<file path="src/rtl/uart_tx_driver_pkg.sv">
// uart_tx_driver_pkg: shared FSM states, register addresses and status-word layout for the UART transmitter.
//  Status word bits: [3] overflow, [2] busy, [1] empty, [0] full.
`timescale 1ns/1ps
package uart_tx_driver_pkg;
   typedef enum logic [1:0] {IDLE, START, DATA, STOP} tx_state_t;
   localparam logic [1:0] ADDR_DATA = 2'd0;
   localparam logic [1:0] ADDR_STAT = 2'd1;
   localparam int ST_FULL  = 0;
   localparam int ST_EMPTY = 1;
   localparam int ST_BUSY  = 2;
   localparam int ST_OVF   = 3;
   function automatic logic [15:0] status_word(input logic ovf, input logic bsy, input logic emp, input logic ful);
      status_word = '0;
      status_word[ST_OVF] = ovf;
      status_word[ST_BUSY] = bsy;
      status_word[ST_EMPTY] = emp;
      status_word[ST_FULL] = ful;
   endfunction
endpackage

</file>
<file path="src/rtl/uart_tx_driver_fifo.sv">
// uart_tx_driver_fifo: byte FIFO feeding the UART serialiser.
//  clk, rst_n (async, active-low); push/din write a byte; pop advances the read side;
//  flush drops all queued bytes and wins over a same-cycle pop; dout shows the head byte;
//  full/empty come from comparing wrap-bit pointers.
`timescale 1ns/1ps
module uart_tx_driver_fifo #(
   parameter int DEPTH = 8
) (
   input  logic       clk,
   input  logic       rst_n,
   input  logic       push,
   input  logic       pop,
   input  logic       flush,
   input  logic [7:0] din,
   output logic [7:0] dout,
   output logic       full,
   output logic       empty
);
   localparam int AW = $clog2(DEPTH);
   logic [AW:0] wr_ptr, rd_ptr;
   logic [7:0] mem [DEPTH];
   logic do_pop, do_push;
   assign empty = wr_ptr == rd_ptr;
   assign full = (wr_ptr[AW] != rd_ptr[AW]) && (wr_ptr[AW-1:0] == rd_ptr[AW-1:0]);
   assign dout = mem[rd_ptr[AW-1:0]];
   assign do_pop = pop && !empty && !flush;
   // a full FIFO still accepts a byte when the head leaves in the same cycle
   assign do_push = push && (!full || do_pop);
   always_ff @(posedge clk or negedge rst_n)
      if (!rst_n) begin
         wr_ptr <= '0;
         rd_ptr <= '0;
      end else begin
         wr_ptr <= do_push ? wr_ptr + 1'b1 : wr_ptr;
         rd_ptr <= flush ? wr_ptr : do_pop ? rd_ptr + 1'b1 : rd_ptr;
      end
   always_ff @(posedge clk)
      if (do_push) mem[wr_ptr[AW-1:0]] <= din;
endmodule

</file>
<file path="src/rtl/uart_tx_driver.sv">
// uart_tx_driver: memory-mapped 8N1 UART transmitter (CPU writes bytes to a FIFO, polls status).
//  iCpuClock/iCpuResetN: clock and async active-low reset.
//  iDoUartWrite/iDoUartRead/iUartAddress/iUartDataToWrite: CPU access (addr 0 data, addr 1 status/flush).
//  oUartDataRead: read data, 16'h0 unless a status read is in progress.
//  oUartToPc: registered serial line, idle high.  oTxBusy: frame in flight or bytes queued.
`timescale 1ns/1ps
module uart_tx_driver
   import uart_tx_driver_pkg::*;
#(
   parameter int CLK_FREQ_HZ = 23_000_000,
   parameter int BAUD        = 115_200,
   parameter int FIFO_DEPTH  = 8
) (
   input  logic        iCpuClock,
   input  logic        iCpuResetN,
   input  logic        iDoUartWrite,
   input  logic        iDoUartRead,
   input  logic [1:0]  iUartAddress,
   input  logic [15:0] iUartDataToWrite,
   output logic [15:0] oUartDataRead,
   output logic        oUartToPc,
   output logic        oTxBusy
);
   localparam int DIV = CLK_FREQ_HZ / BAUD;
   localparam int CW = $clog2(DIV);
   localparam logic [CW-1:0] CNT_LAST = CW'(DIV - 1);
   tx_state_t state;
   logic [CW-1:0] baud_cnt;
   logic [2:0] bit_cnt;
   logic [7:0] shift, fifo_dout;
   logic line, overflow, fifo_full, fifo_empty;
   logic wr_data, rd_stat, flush, baud_last, pop, busy, unused_wdata;
   assign wr_data = iDoUartWrite && iUartAddress == ADDR_DATA;
   assign rd_stat = iDoUartRead && iUartAddress == ADDR_STAT;
   assign flush = iDoUartWrite && iUartAddress == ADDR_STAT && iUartDataToWrite[0];
   assign baud_last = baud_cnt == CNT_LAST;
   // a flush in the same cycle cancels the pop, so the FSM must not start a frame either
   assign pop = !fifo_empty && !flush && (state == IDLE || (state == STOP && baud_last));
   assign busy = state != IDLE || !fifo_empty;
   assign oTxBusy = busy;
   assign oUartToPc = line;
   assign oUartDataRead = rd_stat ? status_word(overflow, busy, fifo_empty, fifo_full) : 16'h0;
   assign unused_wdata = ^iUartDataToWrite[15:8];
   uart_tx_driver_fifo #(.DEPTH(FIFO_DEPTH)) u_fifo (
      .clk(iCpuClock),
      .rst_n(iCpuResetN),
      .push(wr_data),
      .pop(pop),
      .flush(flush),
      .din(iUartDataToWrite[7:0]),
      .dout(fifo_dout),
      .full(fifo_full),
      .empty(fifo_empty)
   );
   // the line register follows the state one cycle late, so every bit keeps exactly DIV cycles
   always_ff @(posedge iCpuClock or negedge iCpuResetN)
      if (!iCpuResetN) begin
         state <= IDLE;
         baud_cnt <= '0;
         bit_cnt <= '0;
         shift <= '0;
         line <= 1'b1;
      end else begin
         line <= state == START ? 1'b0 : state == DATA ? shift[0] : 1'b1;
         baud_cnt <= (state == IDLE || baud_last) ? '0 : baud_cnt + 1'b1;
         case (state)
            IDLE:
               if (pop) begin
                  shift <= fifo_dout;
                  state <= START;
               end
            START:
               if (baud_last) begin
                  bit_cnt <= '0;
                  state <= DATA;
               end
            DATA:
               if (baud_last) begin
                  shift <= shift >> 1;
                  bit_cnt <= bit_cnt + 1'b1;
                  state <= bit_cnt == 3'd7 ? STOP : DATA;
               end
            STOP:
               if (baud_last) begin
                  shift <= pop ? fifo_dout : shift;
                  state <= pop ? START : IDLE;
               end
         endcase
      end
   // a drop in the same cycle as a clearing status read wins
   always_ff @(posedge iCpuClock or negedge iCpuResetN)
      if (!iCpuResetN) overflow <= 1'b0;
      else overflow <= (wr_data && fifo_full && !pop) || (overflow && !rd_stat);
endmodule

</file>
<file path="config.mk">
export PLATFORM = ihp-sg13g2
export DESIGN_NAME = uart_tx_driver
export DESIGN_NICKNAME = d
export VERILOG_FILES = /design/src/rtl/uart_tx_driver_pkg.sv /design/src/rtl/uart_tx_driver_fifo.sv /design/src/rtl/uart_tx_driver.sv
export SDC_FILE = /design/constraint.sdc
export NUM_CORES = 1
export LEC_CHECK = 0
export BUFFER_PORTS_ARGS = -buffer_cell sg13g2_buf_2
export CORE_UTILIZATION = 40
export CTS_CLUSTER_DIAMETER = 30
export CTS_CLUSTER_SIZE = 4
export DETAILED_ROUTE_END_ITERATION = 6
export PLACE_DENSITY_LB_ADDON = 0.15
export SYNTH_ARGS = -nofsm -noshare
export SYNTH_HDL_FRONTEND = slang
export SYNTH_HIERARCHICAL = 1
export SYNTH_SLANG_ARGS = --single-unit
</file>
<file path="constraint.sdc">
create_clock -name iCpuClock -period 2.65 [get_ports iCpuClock]
set_input_delay 0.265 -clock iCpuClock [delete_from_list [all_inputs] [get_ports iCpuClock]]
set_output_delay 0.265 -clock iCpuClock [all_outputs]
set_load 0.01 [all_outputs]
</file>
<file path="ihp-sg13g2_excerpts/config.mk">
# Some lines of ihp-sg13g2/config.mk
# The design's config.mk overrides what is set with ?=.
export DONT_USE_CELLS += \
sg13g2_lgcp_1 \
sg13g2_sighold \
sg13g2_slgcp_1 \
sg13g2_dfrbp_2
export IO_PLACER_V ?= Metal2
export IO_PLACER_H ?= Metal3
export MIN_ROUTING_LAYER    ?= Metal2
export MAX_ROUTING_LAYER    ?= Metal5
</file>
<file path="ihp-sg13g2_excerpts/tech.lef">
# Some lines of ihp-sg13g2/lef/sg13g2_tech.lef
LAYER Metal2
  TYPE ROUTING ;
  DIRECTION VERTICAL ;
  PITCH 0.48 ;
  WIDTH 0.20 ;
END Metal2
LAYER Metal3
  TYPE ROUTING ;
  DIRECTION HORIZONTAL ;
  PITCH 0.42 ;
  WIDTH 0.20 ;
END Metal3
LAYER Metal4
  TYPE ROUTING ;
  DIRECTION VERTICAL ;
  PITCH 0.48 ;
  WIDTH 0.20 ;
END Metal4
LAYER Metal5
  TYPE ROUTING ;
  DIRECTION HORIZONTAL ;
  PITCH 0.42 ;
  WIDTH 0.20 ;
END Metal5
# Some lines of ihp-sg13g2/lef/sg13g2_stdcell.lef
SITE CoreSite
  CLASS CORE ;
  SIZE 0.48 BY 3.78 ;
END CoreSite
</file>
<file path="ihp-sg13g2_excerpts/setRC.tcl">
# Some lines of ihp-sg13g2/setRC.tcl
# Resistance in kohm and capacitance in pF, per um of wire. Final timing uses extracted values instead.
set_layer_rc -layer Metal2 -resistance 2.53519E-03 -capacitance 1.69121E-04
set_layer_rc -layer Metal3 -resistance 1.54329E-03 -capacitance 1.82832E-04
set_layer_rc -layer Metal4 -resistance 6.31424E-04 -capacitance 1.66454E-04
set_layer_rc -layer Metal5 -resistance 6.84051E-04 -capacitance 8.57431E-05
set_wire_rc -signal -resistance 2.07259E-03 -capacitance 1.73072E-04
set_wire_rc -clock -resistance 2.48603E-03 -capacitance 1.44812E-04
</file>
<file path="ihp-sg13g2_excerpts/cells.lib">
/* Excerpt of the cell library that the flow read, with its values unchanged. It holds, for a
   selection of cell families, the type with the most instances after synthesis. It also covers part
   of the worst setup path after synthesis. Delay tables are given for some arcs of that path, cut
   to the rows and columns near its slews and loads. Of an arc's conditions, only those that set its
   delay on the path are kept. Everything else is left out. */
/* ihp-sg13g2/lib/sg13g2_stdcell_typ_1p20V_25C.lib */
library (sg13g2_stdcell_typ_1p20V_25C) {
  delay_model : table_lookup;
  capacitive_load_unit (1,pf);
  leakage_power_unit : "1pW";
  time_unit : "1ns";
  voltage_unit : "1V";
  input_threshold_pct_fall : 50;
  input_threshold_pct_rise : 50;
  nom_temperature : 25;
  nom_voltage : 1.2;
  output_threshold_pct_fall : 50;
  output_threshold_pct_rise : 50;
  slew_lower_threshold_pct_fall : 20;
  slew_lower_threshold_pct_rise : 20;
  slew_upper_threshold_pct_fall : 80;
  slew_upper_threshold_pct_rise : 80;
  operating_conditions (sg13g2_stdcell_typ_1p20V_25C) {
    process : 1;
    temperature : 25;
    voltage : 1.2;
  }
  lu_table_template (TIMING_DELAY_7x7ds1) {
    variable_1 : input_net_transition;
    variable_2 : total_output_net_capacitance;
  }
  cell (sg13g2_a21oi_2) {
    area : 14.5152;
    pin (Y) {
      direction : "output";
      function : "!((A1*A2)+B1)";
      max_capacitance : 0.6;
      timing () {
        related_pin : "B1";
        timing_sense : negative_unate;
        timing_type : combinational;
        when : "(A1 * !A2)";
        cell_fall (TIMING_DELAY_7x7ds1) {
          index_1 ("0.174, 0.3294, 0.6408");
          index_2 ("0.001, 0.0468, 0.078");
          values ( \
            "0.0497939, 0.154382, 0.198627", \
            "0.0622819, 0.205823, 0.262563", \
            "0.0789811, 0.281389, 0.358929" \
          );
        }
      }
    }
    pin (A1) {
      direction : "input";
      capacitance : 0.00581304;
    }
    pin (A2) {
      direction : "input";
      capacitance : 0.00608028;
    }
    pin (B1) {
      direction : "input";
      capacitance : 0.00564011;
    }
  }
  cell (sg13g2_and4_1) {
    area : 14.5152;
    pin (X) {
      direction : "output";
      function : "(A*B*C*D)";
      max_capacitance : 0.3;
      timing () {
        related_pin : "D";
        timing_sense : positive_unate;
        timing_type : combinational;
        cell_rise (TIMING_DELAY_7x7ds1) {
          index_1 ("0.0186, 0.0966, 0.174");
          index_2 ("0.001, 0.0234");
          values ( \
            "0.139669, 0.222515", \
            "0.167619, 0.250848", \
            "0.188147, 0.272422" \
          );
        }
      }
    }
    pin (A) {
      direction : "input";
      capacitance : 0.00236977;
    }
    pin (B) {
      direction : "input";
      capacitance : 0.00249579;
    }
    pin (C) {
      direction : "input";
      capacitance : 0.00249119;
    }
    pin (D) {
      direction : "input";
      capacitance : 0.00249915;
    }
  }
  cell (sg13g2_buf_2) {
    area : 9.072;
    pin (X) {
      direction : "output";
      function : "A";
      max_capacitance : 0.6;
      timing () {
        related_pin : "A";
        timing_sense : positive_unate;
        timing_type : combinational;
        cell_fall (TIMING_DELAY_7x7ds1) {
          index_1 ("0.0186, 0.0966");
          index_2 ("0.001, 0.0468, 0.078");
          values ( \
            "0.0610477, 0.122568, 0.157706", \
            "0.0973287, 0.160149, 0.195372" \
          );
        }
      }
    }
    pin (A) {
      direction : "input";
      capacitance : 0.00261926;
    }
  }
  cell (sg13g2_dfrbpq_1) {
    area : 48.9888;
    cell_leakage_power : 510.516;
    pin (Q) {
      direction : "output";
      function : "IQ";
      max_capacitance : 0.3;
    }
    pin (CLK) {
      direction : "input";
      capacitance : 0.00276968;
    }
    pin (D) {
      direction : "input";
      capacitance : 0.00141962;
    }
    pin (RESET_B) {
      direction : "input";
      capacitance : 0.00508666;
    }
    ff (IQ,IQN) {
      clear : "RESET_B'";
      clocked_on : "CLK";
      next_state : "D";
    }
  }
  cell (sg13g2_inv_1) {
    area : 5.4432;
    cell_leakage_power : 63.0032;
    pin (Y) {
      direction : "output";
      function : "!(A)";
      max_capacitance : 0.3;
    }
    pin (A) {
      direction : "input";
      capacitance : 0.00286745;
    }
  }
  cell (sg13g2_mux2_1) {
    area : 18.144;
    cell_leakage_power : 246.339;
    pin (X) {
      direction : "output";
      function : "(!S*A0)+(S*A1)";
      max_capacitance : 0.3;
    }
    pin (A0) {
      direction : "input";
      capacitance : 0.00278055;
    }
    pin (A1) {
      direction : "input";
      capacitance : 0.00288461;
    }
    pin (S) {
      direction : "input";
      capacitance : 0.00505031;
    }
  }
  cell (sg13g2_nand2b_1) {
    area : 9.072;
    pin (Y) {
      direction : "output";
      function : "!(!A_N*B)";
      max_capacitance : 0.3;
      timing () {
        related_pin : "B";
        timing_sense : negative_unate;
        timing_type : combinational;
        cell_rise (TIMING_DELAY_7x7ds1) {
          index_1 ("0.0186, 0.0966, 0.174");
          index_2 ("0.001, 0.0234");
          values ( \
            "0.0261567, 0.0904872", \
            "0.0523392, 0.133828", \
            "0.0661732, 0.168479" \
          );
        }
      }
    }
    pin (A_N) {
      direction : "input";
      capacitance : 0.00224218;
    }
    pin (B) {
      direction : "input";
      capacitance : 0.00302537;
    }
  }
  cell (sg13g2_nor2b_1) {
    area : 9.072;
    pin (Y) {
      direction : "output";
      function : "!(A+!B_N)";
      max_capacitance : 0.3;
      timing () {
        related_pin : "B_N";
        timing_sense : positive_unate;
        timing_type : combinational;
        cell_fall (TIMING_DELAY_7x7ds1) {
          index_1 ("0.0186, 0.0966, 0.174");
          index_2 ("0.001, 0.0234");
          values ( \
            "0.0589287, 0.112919", \
            "0.0923238, 0.147495", \
            "0.113054, 0.169206" \
          );
        }
      }
    }
    pin (A) {
      direction : "input";
      capacitance : 0.00292348;
    }
    pin (B_N) {
      direction : "input";
      capacitance : 0.00226593;
    }
  }
  cell (sg13g2_o21ai_1) {
    area : 9.072;
    pin (Y) {
      direction : "output";
      function : "!((A1+A2)*B1)";
      max_capacitance : 0.3;
      timing () {
        related_pin : "A2";
        timing_sense : negative_unate;
        timing_type : combinational;
        cell_rise (TIMING_DELAY_7x7ds1) {
          index_1 ("0.0186, 0.0966, 0.174");
          index_2 ("0.001, 0.0234, 0.039");
          values ( \
            "0.0584838, 0.216364, 0.323736", \
            "0.0878974, 0.251992, 0.359716", \
            "0.108542, 0.286795, 0.394957" \
          );
        }
      }
    }
    pin (A1) {
      direction : "input";
      capacitance : 0.00337155;
    }
    pin (A2) {
      direction : "input";
      capacitance : 0.0033406;
    }
    pin (B1) {
      direction : "input";
      capacitance : 0.00320963;
    }
  }
  cell (sg13g2_xnor2_1) {
    area : 14.5152;
    pin (Y) {
      direction : "output";
      function : "!(A^B)";
      max_capacitance : 0.3;
      timing () {
        related_pin : "A";
        timing_sense : positive_unate;
        timing_type : combinational;
        when : "B";
        cell_rise (TIMING_DELAY_7x7ds1) {
          index_1 ("0.0966, 0.174");
          index_2 ("0.001, 0.0234");
          values ( \
            "0.10391, 0.172873", \
            "0.125105, 0.195179" \
          );
        }
      }
    }
    pin (A) {
      direction : "input";
      capacitance : 0.00562179;
    }
    pin (B) {
      direction : "input";
      capacitance : 0.00508831;
    }
  }
}
</file>
# Word level (Yosys, flattened, before mapping)

Memories as Yosys holds them, arrays and structs flattened.
Index checks and enable logic that the tools add are counted.
W data, S select, Z words.

Register bits after elaboration: 31
Bits in writable memories: 64
Input bits: 22
Logic and storage cells: 81
Memories: 1

$add $sub $neg: 4
Eq/ne operators: 13
Multiplexer cells: 22
Reduce and logical (&&, ||, !) cells: 33

Memory list:

| memory     | depth | bits a word | rd ports | clocked after memory_dff | write ports | line                      | RTL |
|---|---|---|---|---|---|---|---|
| u_fifo.mem | 8     | 8           | 1        | 0                        | 1           | uart_tx_driver_fifo.sv:21 | `logic [7:0] mem [DEPTH];` |

Operator list:

| kind                  | count |
|---|---|
| $mux W8               | 4 |
| $pmux W8 S3           | 1 |
| $logic_and A1 B1 Y1   | 14 |
| $mux W4               | 3 |
| $add A4 B1 Y4 const B | 2 |
| $add A8 B1 Y8 const B | 1 |
| $eq A8 B8 Y1 const B  | 1 |
| $mux W2               | 4 |
| $ne A2 B2 Y1 const B  | 4 |
| $pmux W2 S4           | 1 |
| $mux W1               | 6 |
| $mux W3               | 2 |
| $pmux W3 S2           | 1 |
| $reduce_and A3 Y1     | 2 |
| $reduce_bool A2 Y1    | 3 |
| $logic_not A1 Y1      | 5 |
| $logic_or A1 B1 Y1    | 5 |
| $eq A2 B1 Y1 const B  | 2 |
| $eq A2 B2 Y1 const B  | 2 |
| $eq A4 B4 Y1          | 1 |
| $logic_not A2 Y1      | 2 |
| $reduce_and A4 Y1     | 1 |
| $add A3 B1 Y3 const B | 1 |
| $eq A3 B3 Y1          | 1 |
| other kinds (3)       | 3 |

# Depth between registers and ports, before layout

Depth after elaboration: 12
Gate-level depth with buffers: 12
Depth with buffers taken out: 8

# Cells and area by module

The synthesis kept the hierarchy.

By module, submodules not included:

| module              | instances | cells each | area each (µm²) | sequential area each (µm²) |
|---|---|---|---|---|
| uart_tx_driver_fifo | 1         | 237        | 6214.3          | 3527.2 |
| uart_tx_driver      | 1         | 160        | 2362.2          | 1126.7 |

# Worst setup path before layout

Ideal clock, no wire load.

Path kind: flip-flop to flip-flop
Start point: register u_fifo.wr_ptr[2]
End point: memory u_fifo.mem[5][0]
Arrival time: 1.714 ns
Data required time: 2.528 ns
Path slack: 0.814 ns
Stages on the path, launching flop included: 13
Path buffers: 4
Cells stage by stage: dfrbpq_1 xnor2_1 and4_1 buf_1 a21oi_2 nor2b_1 buf_2 nand2b_1 buf_1 inv_1 o21ai_1 buf_2 mux2_1

Cells in the longest elaborated chain, start to end: 10
Elaborated cells on any way between the ends: 13

RTL lines:

| element                           | line                      | RTL |
|---|---|---|
| start, declared                   | uart_tx_driver_fifo.sv:20 | `logic [AW:0] wr_ptr, rd_ptr;` |
| start signal, assigned            | uart_tx_driver_fifo.sv:34 | `wr_ptr <= do_push ? wr_ptr + 1'b1 : wr_ptr;` |
| $eq A4 B4 Y1                      | uart_tx_driver_fifo.sv:23 | `assign empty = wr_ptr == rd_ptr;` |
| net fifo_empty                    | uart_tx_driver.sv:31      | `logic line, overflow, fifo_full, fifo_empty;` |
| $logic_not A1 Y1                  | uart_tx_driver.sv:38      | `assign pop = !fifo_empty && !flush && (state == IDLE \|\| (state == STOP && baud_last));` |
| $logic_and A1 B1 Y1 (2 in series) | uart_tx_driver.sv:38      |  |
| net pop                           | uart_tx_driver.sv:32      | `logic wr_data, rd_stat, flush, baud_last, pop, busy, unused_wdata;` |
| $logic_and A1 B1 Y1 (2 in series) | uart_tx_driver_fifo.sv:26 | `assign do_pop = pop && !empty && !flush;` |
| $logic_or A1 B1 Y1                | uart_tx_driver_fifo.sv:28 | `assign do_push = push && (!full \|\| do_pop);` |
| $logic_and A1 B1 Y1               | uart_tx_driver_fifo.sv:28 |  |
| $mux W1                           | uart_tx_driver_fifo.sv:38 | `if (do_push) mem[wr_ptr[AW-1:0]] <= din;` |
| $mux W1 (not written as such)     | uart_tx_driver_fifo.sv:38 |  |
| end, declared                     | uart_tx_driver_fifo.sv:21 |  |

The timed path passes the listed nets, and every way through them passes these cells.

# Worst setup path in the final report

Start point: register u_fifo.rd_ptr[2]
End point: memory u_fifo.mem[7][0]

Cells in the longest elaborated chain, start to end: 10
Elaborated cells on any way between the ends: 13

RTL lines:

| element                               | line                                            | RTL |
|---|---|---|
| start, declared                       | uart_tx_driver_fifo.sv:20                       |  |
| start signal, assigned                | uart_tx_driver_fifo.sv:35                       | `rd_ptr <= flush ? wr_ptr : do_pop ? rd_ptr + 1'b1 : rd_ptr;` |
| $eq A4 B4 Y1 (*)                      | uart_tx_driver_fifo.sv:23                       |  |
| net fifo_empty                        | uart_tx_driver.sv:31                            |  |
| $logic_not A1 Y1 (*)                  | uart_tx_driver_fifo.sv:26, uart_tx_driver.sv:38 |  |
| $logic_and A1 B1 Y1 (2 in series)     | uart_tx_driver.sv:38                            |  |
| $logic_and A1 B1 Y1 (*) (2 in series) | uart_tx_driver_fifo.sv:26                       |  |
| $logic_or A1 B1 Y1 (*)                | uart_tx_driver_fifo.sv:28                       |  |
| $logic_and A1 B1 Y1 (*)               | uart_tx_driver_fifo.sv:28                       |  |
| $mux W1 (*)                           | uart_tx_driver_fifo.sv:38                       |  |
| $mux W1 (not written as such) (*)     | uart_tx_driver_fifo.sv:38                       |  |

The timed path passes the listed nets; every way through them passes the cells marked *.

# The excerpt's cells in the synthesized netlist

Cells by type:

| cell             | count | area of all instances (µm²) |
|---|---|---|
| dfrbpq_1         | 95    | 4653.9 |
| mux2_1           | 72    | 1306.4 |
| inv_1            | 25    | 136.1 |
| o21ai_1          | 17    | 154.2 |
| xnor2_1          | 11    | 159.7 |
| nor2b_1          | 8     | 72.6 |
| buf_2            | 6     | 54.4 |
| a21oi_2          | 5     | 72.6 |
| and4_1           | 2     | 29.0 |
| nand2b_1         | 2     | 18.1 |
| other types (24) | 154   | 1919.5 |
| all cells        | 397   | 8576.6 |

# Worst setup path after synthesis, arc by arc

Ideal clock, no wire load.

Path kind: flip-flop to flip-flop
Launch clock arrival: 0.0000 ns

Arc by arc:

| cell     | timing arc | transitions  | slew at the input (ns) | fanout | load capacitance (pF) | arc delay (ns) |
|---|---|---|---|---|---|---|
| dfrbpq_1 | CLK -> Q   | rise -> rise | 0.0000                 | 8      | 0.0263                | 0.2204 |
| xnor2_1  | A -> Y     | rise -> rise | 0.1147                 | 2      | 0.0057                | 0.1233 |
| and4_1   | D -> X     | rise -> rise | 0.0846                 | 1      | 0.0023                | 0.1681 |
| buf_1    | A -> X     | rise -> rise | 0.0368                 | 12     | 0.0409                | 0.1721 |
| a21oi_2  | B1 -> Y    | rise -> fall | 0.1743                 | 8      | 0.0227                | 0.0994 |
| nor2b_1  | B_N -> Y   | fall -> fall | 0.0947                 | 1      | 0.0026                | 0.0954 |
| buf_2    | A -> X     | fall -> fall | 0.0246                 | 13     | 0.0383                | 0.1140 |
| nand2b_1 | B -> Y     | fall -> rise | 0.0697                 | 1      | 0.0023                | 0.0477 |
| buf_1    | A -> X     | rise -> rise | 0.0345                 | 8      | 0.0369                | 0.1599 |
| inv_1    | A -> Y     | rise -> fall | 0.1581                 | 4      | 0.0126                | 0.0984 |
| o21ai_1  | A2 -> Y    | fall -> rise | 0.0706                 | 1      | 0.0027                | 0.0901 |
| buf_2    | A -> X     | rise -> rise | 0.0937                 | 8      | 0.0408                | 0.1539 |
| mux2_1   | S -> X     | rise -> fall | 0.0932                 | 1      | 0.0014                | 0.1718 |

Arrival time: 1.7145 ns
Data required time: 2.5283 ns
Path slack: 0.8138 ns

==> flow_metrics.py <==
metrics = {
    "status": {
        "outcome": "complete, but fails checks",
        "violations": "fanout limit",
    },
    "timing": {
        "hold_ws_ns": 0.180,
        "hold_violations": 0,
        "drv_fanout": 1,
        "fmax_mhz": 421,
        "setup-violations-final": 0,
        "rsz0062_at_grt": "no",
        "fin_crit_ns": 2.38,
        "skew_ns": 0.0105,
        "finalSetupTns_ns": 0,
        "finalCritPeriodShare_pct": 89.6,
        "worst_pin_slew_ns": 0.503,
        "maxSlewHeadroom_pct": 79.9,
        "setup_slack_ns": 0.275,
        "final-max-slew-violation-count": 0,
    },
    "synth": {
        "synth_top_area_share_pct": 54.3,
        "yosys_warnings": 4,
        "synth_top_area_cell": "dfrbpq_1",
        "ys.flop_type": "dfrbpq_1",
        "ys_seq_area_share_pct": 54.3,
        "syn_area_per_cell_sq_um": 21.6,
        "synth_area_leaders": "dfrbpq_1, mux2_1, mux4_1",
        "synthXorXnorAreaFrac_pct": 2.88,
        "yosysMostFrequentCell": "dfrbpq_1",
        "ys_top_cells_by_count": "dfrbpq_1, mux2_1, inv_1",
        "yosysUniqueCellTypes": 34,
        "synth_compound_area_share_pct": 5.33,
        "synth-seq-cells": 95,
        "synthSimpleGateAreaFrac_pct": 10.2,
        "synth_area_sq_um": 8580,
        "muxShareOfSynthArea_pct": 22.3,
        "synth_comb_area_leader": "multiplexers",
        "syn_inst": 397,
    },
    "route": {
        "first_iter_violations": 88,
        "vias": 3021,
        "wl_metal4_microns": 80,
        "routed_wl_microns": 13800,
        "drc_errors": 0,
        "firstDrtPassIters": 4,
        "viasPerCell": 6.05,
        "detail-route-antenna-nets": 0,
        "dr_wl_metal3_microns": 6580,
        "drt-metal2-wl_microns": 7100,
        "post_drt_wl_per_cell_microns": 27.6,
    },
    "clocking": {
        "cts_htree_levels": 4,
        "ctsResizeCount": 0,
        "cts_tree": "done",
        "clkSlewWorstSetupHoldPaths_ns": 0.03,
        "root_buffer": "buf_8",
        "clk_latency_ns": 0.30,
        "cts_made_buffers": 17,
        "clockBufferDepth": 2,
        "post-cts-setup-buffer-count": 0,
        "clock-sinks": 95,
        "postCtsHoldBufs": 0,
    },
    "global_route": {
        "grt_antenna_before_repair": 0,
        "grt_pass1_wl_microns": 21600,
        "grt_overflow_total": 0,
        "grt_max_degree": 17,
        "track_usage_pct": 5.83,
        "grt_pass1_vias": 3230,
    },
    "worst_setup_path": {
        "endpoint_kind": "flop",
        "critPathKind": "reg -> reg",
        "arrival_ns": 2.55,
        "crit_slowest_cell": "a21oi_1",
        "worst_r2r_startpoint": "u_fifo/rd_ptr[2]",
        "crit_chain": "xnor2_1 > and4_1 > a21oi_2 > nor2b_1 > nand2b_1 > a21oi_1 > buf_2 > mux2_1",
        "crit_required_ns": 2.82,
        "crit_start": "u_fifo/rd_ptr[2]",
        "cp_max_fo": 8,
        "critPathLaunchType": "flop",
        "max_stage_delay_ns": 0.38,
    },
    "floorplanning": {
        "taps": 0,
        "io_pins": 40,
        "die_area_sq_um": 32900,
        "initial_core_util_pct": 40.9,
        "die_h_microns": 181,
        "fp.dieW_microns": 181,
        "rows": 38,
        "core-area_sq_um": 21000,
    },
    "power_and_ir_drop": {
        "finalPower_uw": 4960,
        "ir_drop_mv": 2.60,
        "powerDensity_nw_per_um2": 498,
        "leakagePower_uw": 0.753,
    },
    "layout": {
        "drive_gt1_share_pct": 9.82,
        "nFillCells": 1162,
        "utilization_pct": 47.4,
        "multi_input_area_sq_um": 3500,
        "final-seq-area_sq_um": 4650,
        "nNetsFinal": 522,
        "n_antenna_cell": 0,
        "syn_to_final_growth_pct": 16.0,
    },
    "place": {
        "dp_hpwl_microns": 9820,
        "dpl_worst_slack_ns": 0.327,
        "gp_congestion": 0.477,
        "io_buffers": 19,
    },
    "flow_run": {
        "max-cap-violations": 0,
    },
    "hold_path": {
        "min_path_type": "in -> async",
    },
}
cell families after synthesis:
| kind of cell | after synthesis |
|---|---|
| xor+xnor | 17 |
| flops | 95 |
| other cells | 2 |
| simple gates | 95 |
| compound gates | 42 |
| buf+inv | 58 |
| mux | 88 |
per-layer routing:
layer   global-route usage (%)  part of all wire [%]
Metal2                    13.6                    52
Metal3                    10.1                    48
Metal4                       0                  0.58
Metal5                       0                     0
registers in the layout, summed over array words and instances (netlist names):
register and count:
u_fifo/wr_ptr 4, bit_cnt 3, oUartToPc 1, shift 8
state 2, overflow 1, u_fifo/rd_ptr 4, baud_cnt 8
u_fifo/mem 64
power by group:
group,switching [uW],internal (uW)
Combinational,328,560
Sequential,200,2540
Clock,421,904
cell type report:
type	count	share of cell area (%)
clock buffers	17	7.54
clock inverters	1	0.0547
inverters	26	1.48
multi-input cells	242	35.2
flip-flops and latches	95	46.8
tie cells	76	5.55
repair buffers	42	3.43
placed cells by master (no fill, tap or decap), types with 11 or more instances in the layout:
master	netlist	routed
buf_1	23	22
buf_16	0	16
buf_2	6	20
dfrbpq_1	95	95
inv_1	25	26
mux2_1	72	72
mux4_1	16	16
nand2_1	15	15
nand3_1	11	11
nor2_1	22	22
o21ai_1	17	17
tiehi	1	64
tielo	1	12
xnor2_1	11	11
worst paths after layout:
check,end,slack [ns],cells after the start
worst max-delay path,u_fifo/mem[7][0],0.27,8
worst min-delay path,bit_cnt[1],0.18,1
worst max register to register,u_fifo/mem[7][0],0.27,8
worst min register to register,overflow,0.29,2
max in group asynchronous,shift[2],1.94,3
min in group iCpuClock,u_fifo/mem[5][3],0.22,2
worst max-delay path, delay by kind of cell (launching register included):
kind	cells	cell delay, ns
AND/OR/NAND/NOR	3	0.83
multiplexers	1	0.18
buffers and inverters	1	0.23
AO/OA/AOI/OAI	2	0.55
XOR/XNOR	1	0.14
flip-flops	1	0.33
stage by stage:
stage          instance area, sq um  instances
5_1_grt                        9940        499
2_1_floorplan                  9110        471
3_5_place_dp                   9190        481
4_1_cts                        9940        499
3_3_place_gp                   9190        481
6_report                       9940        499
Note: power is estimated with default switching activity, not from simulation.
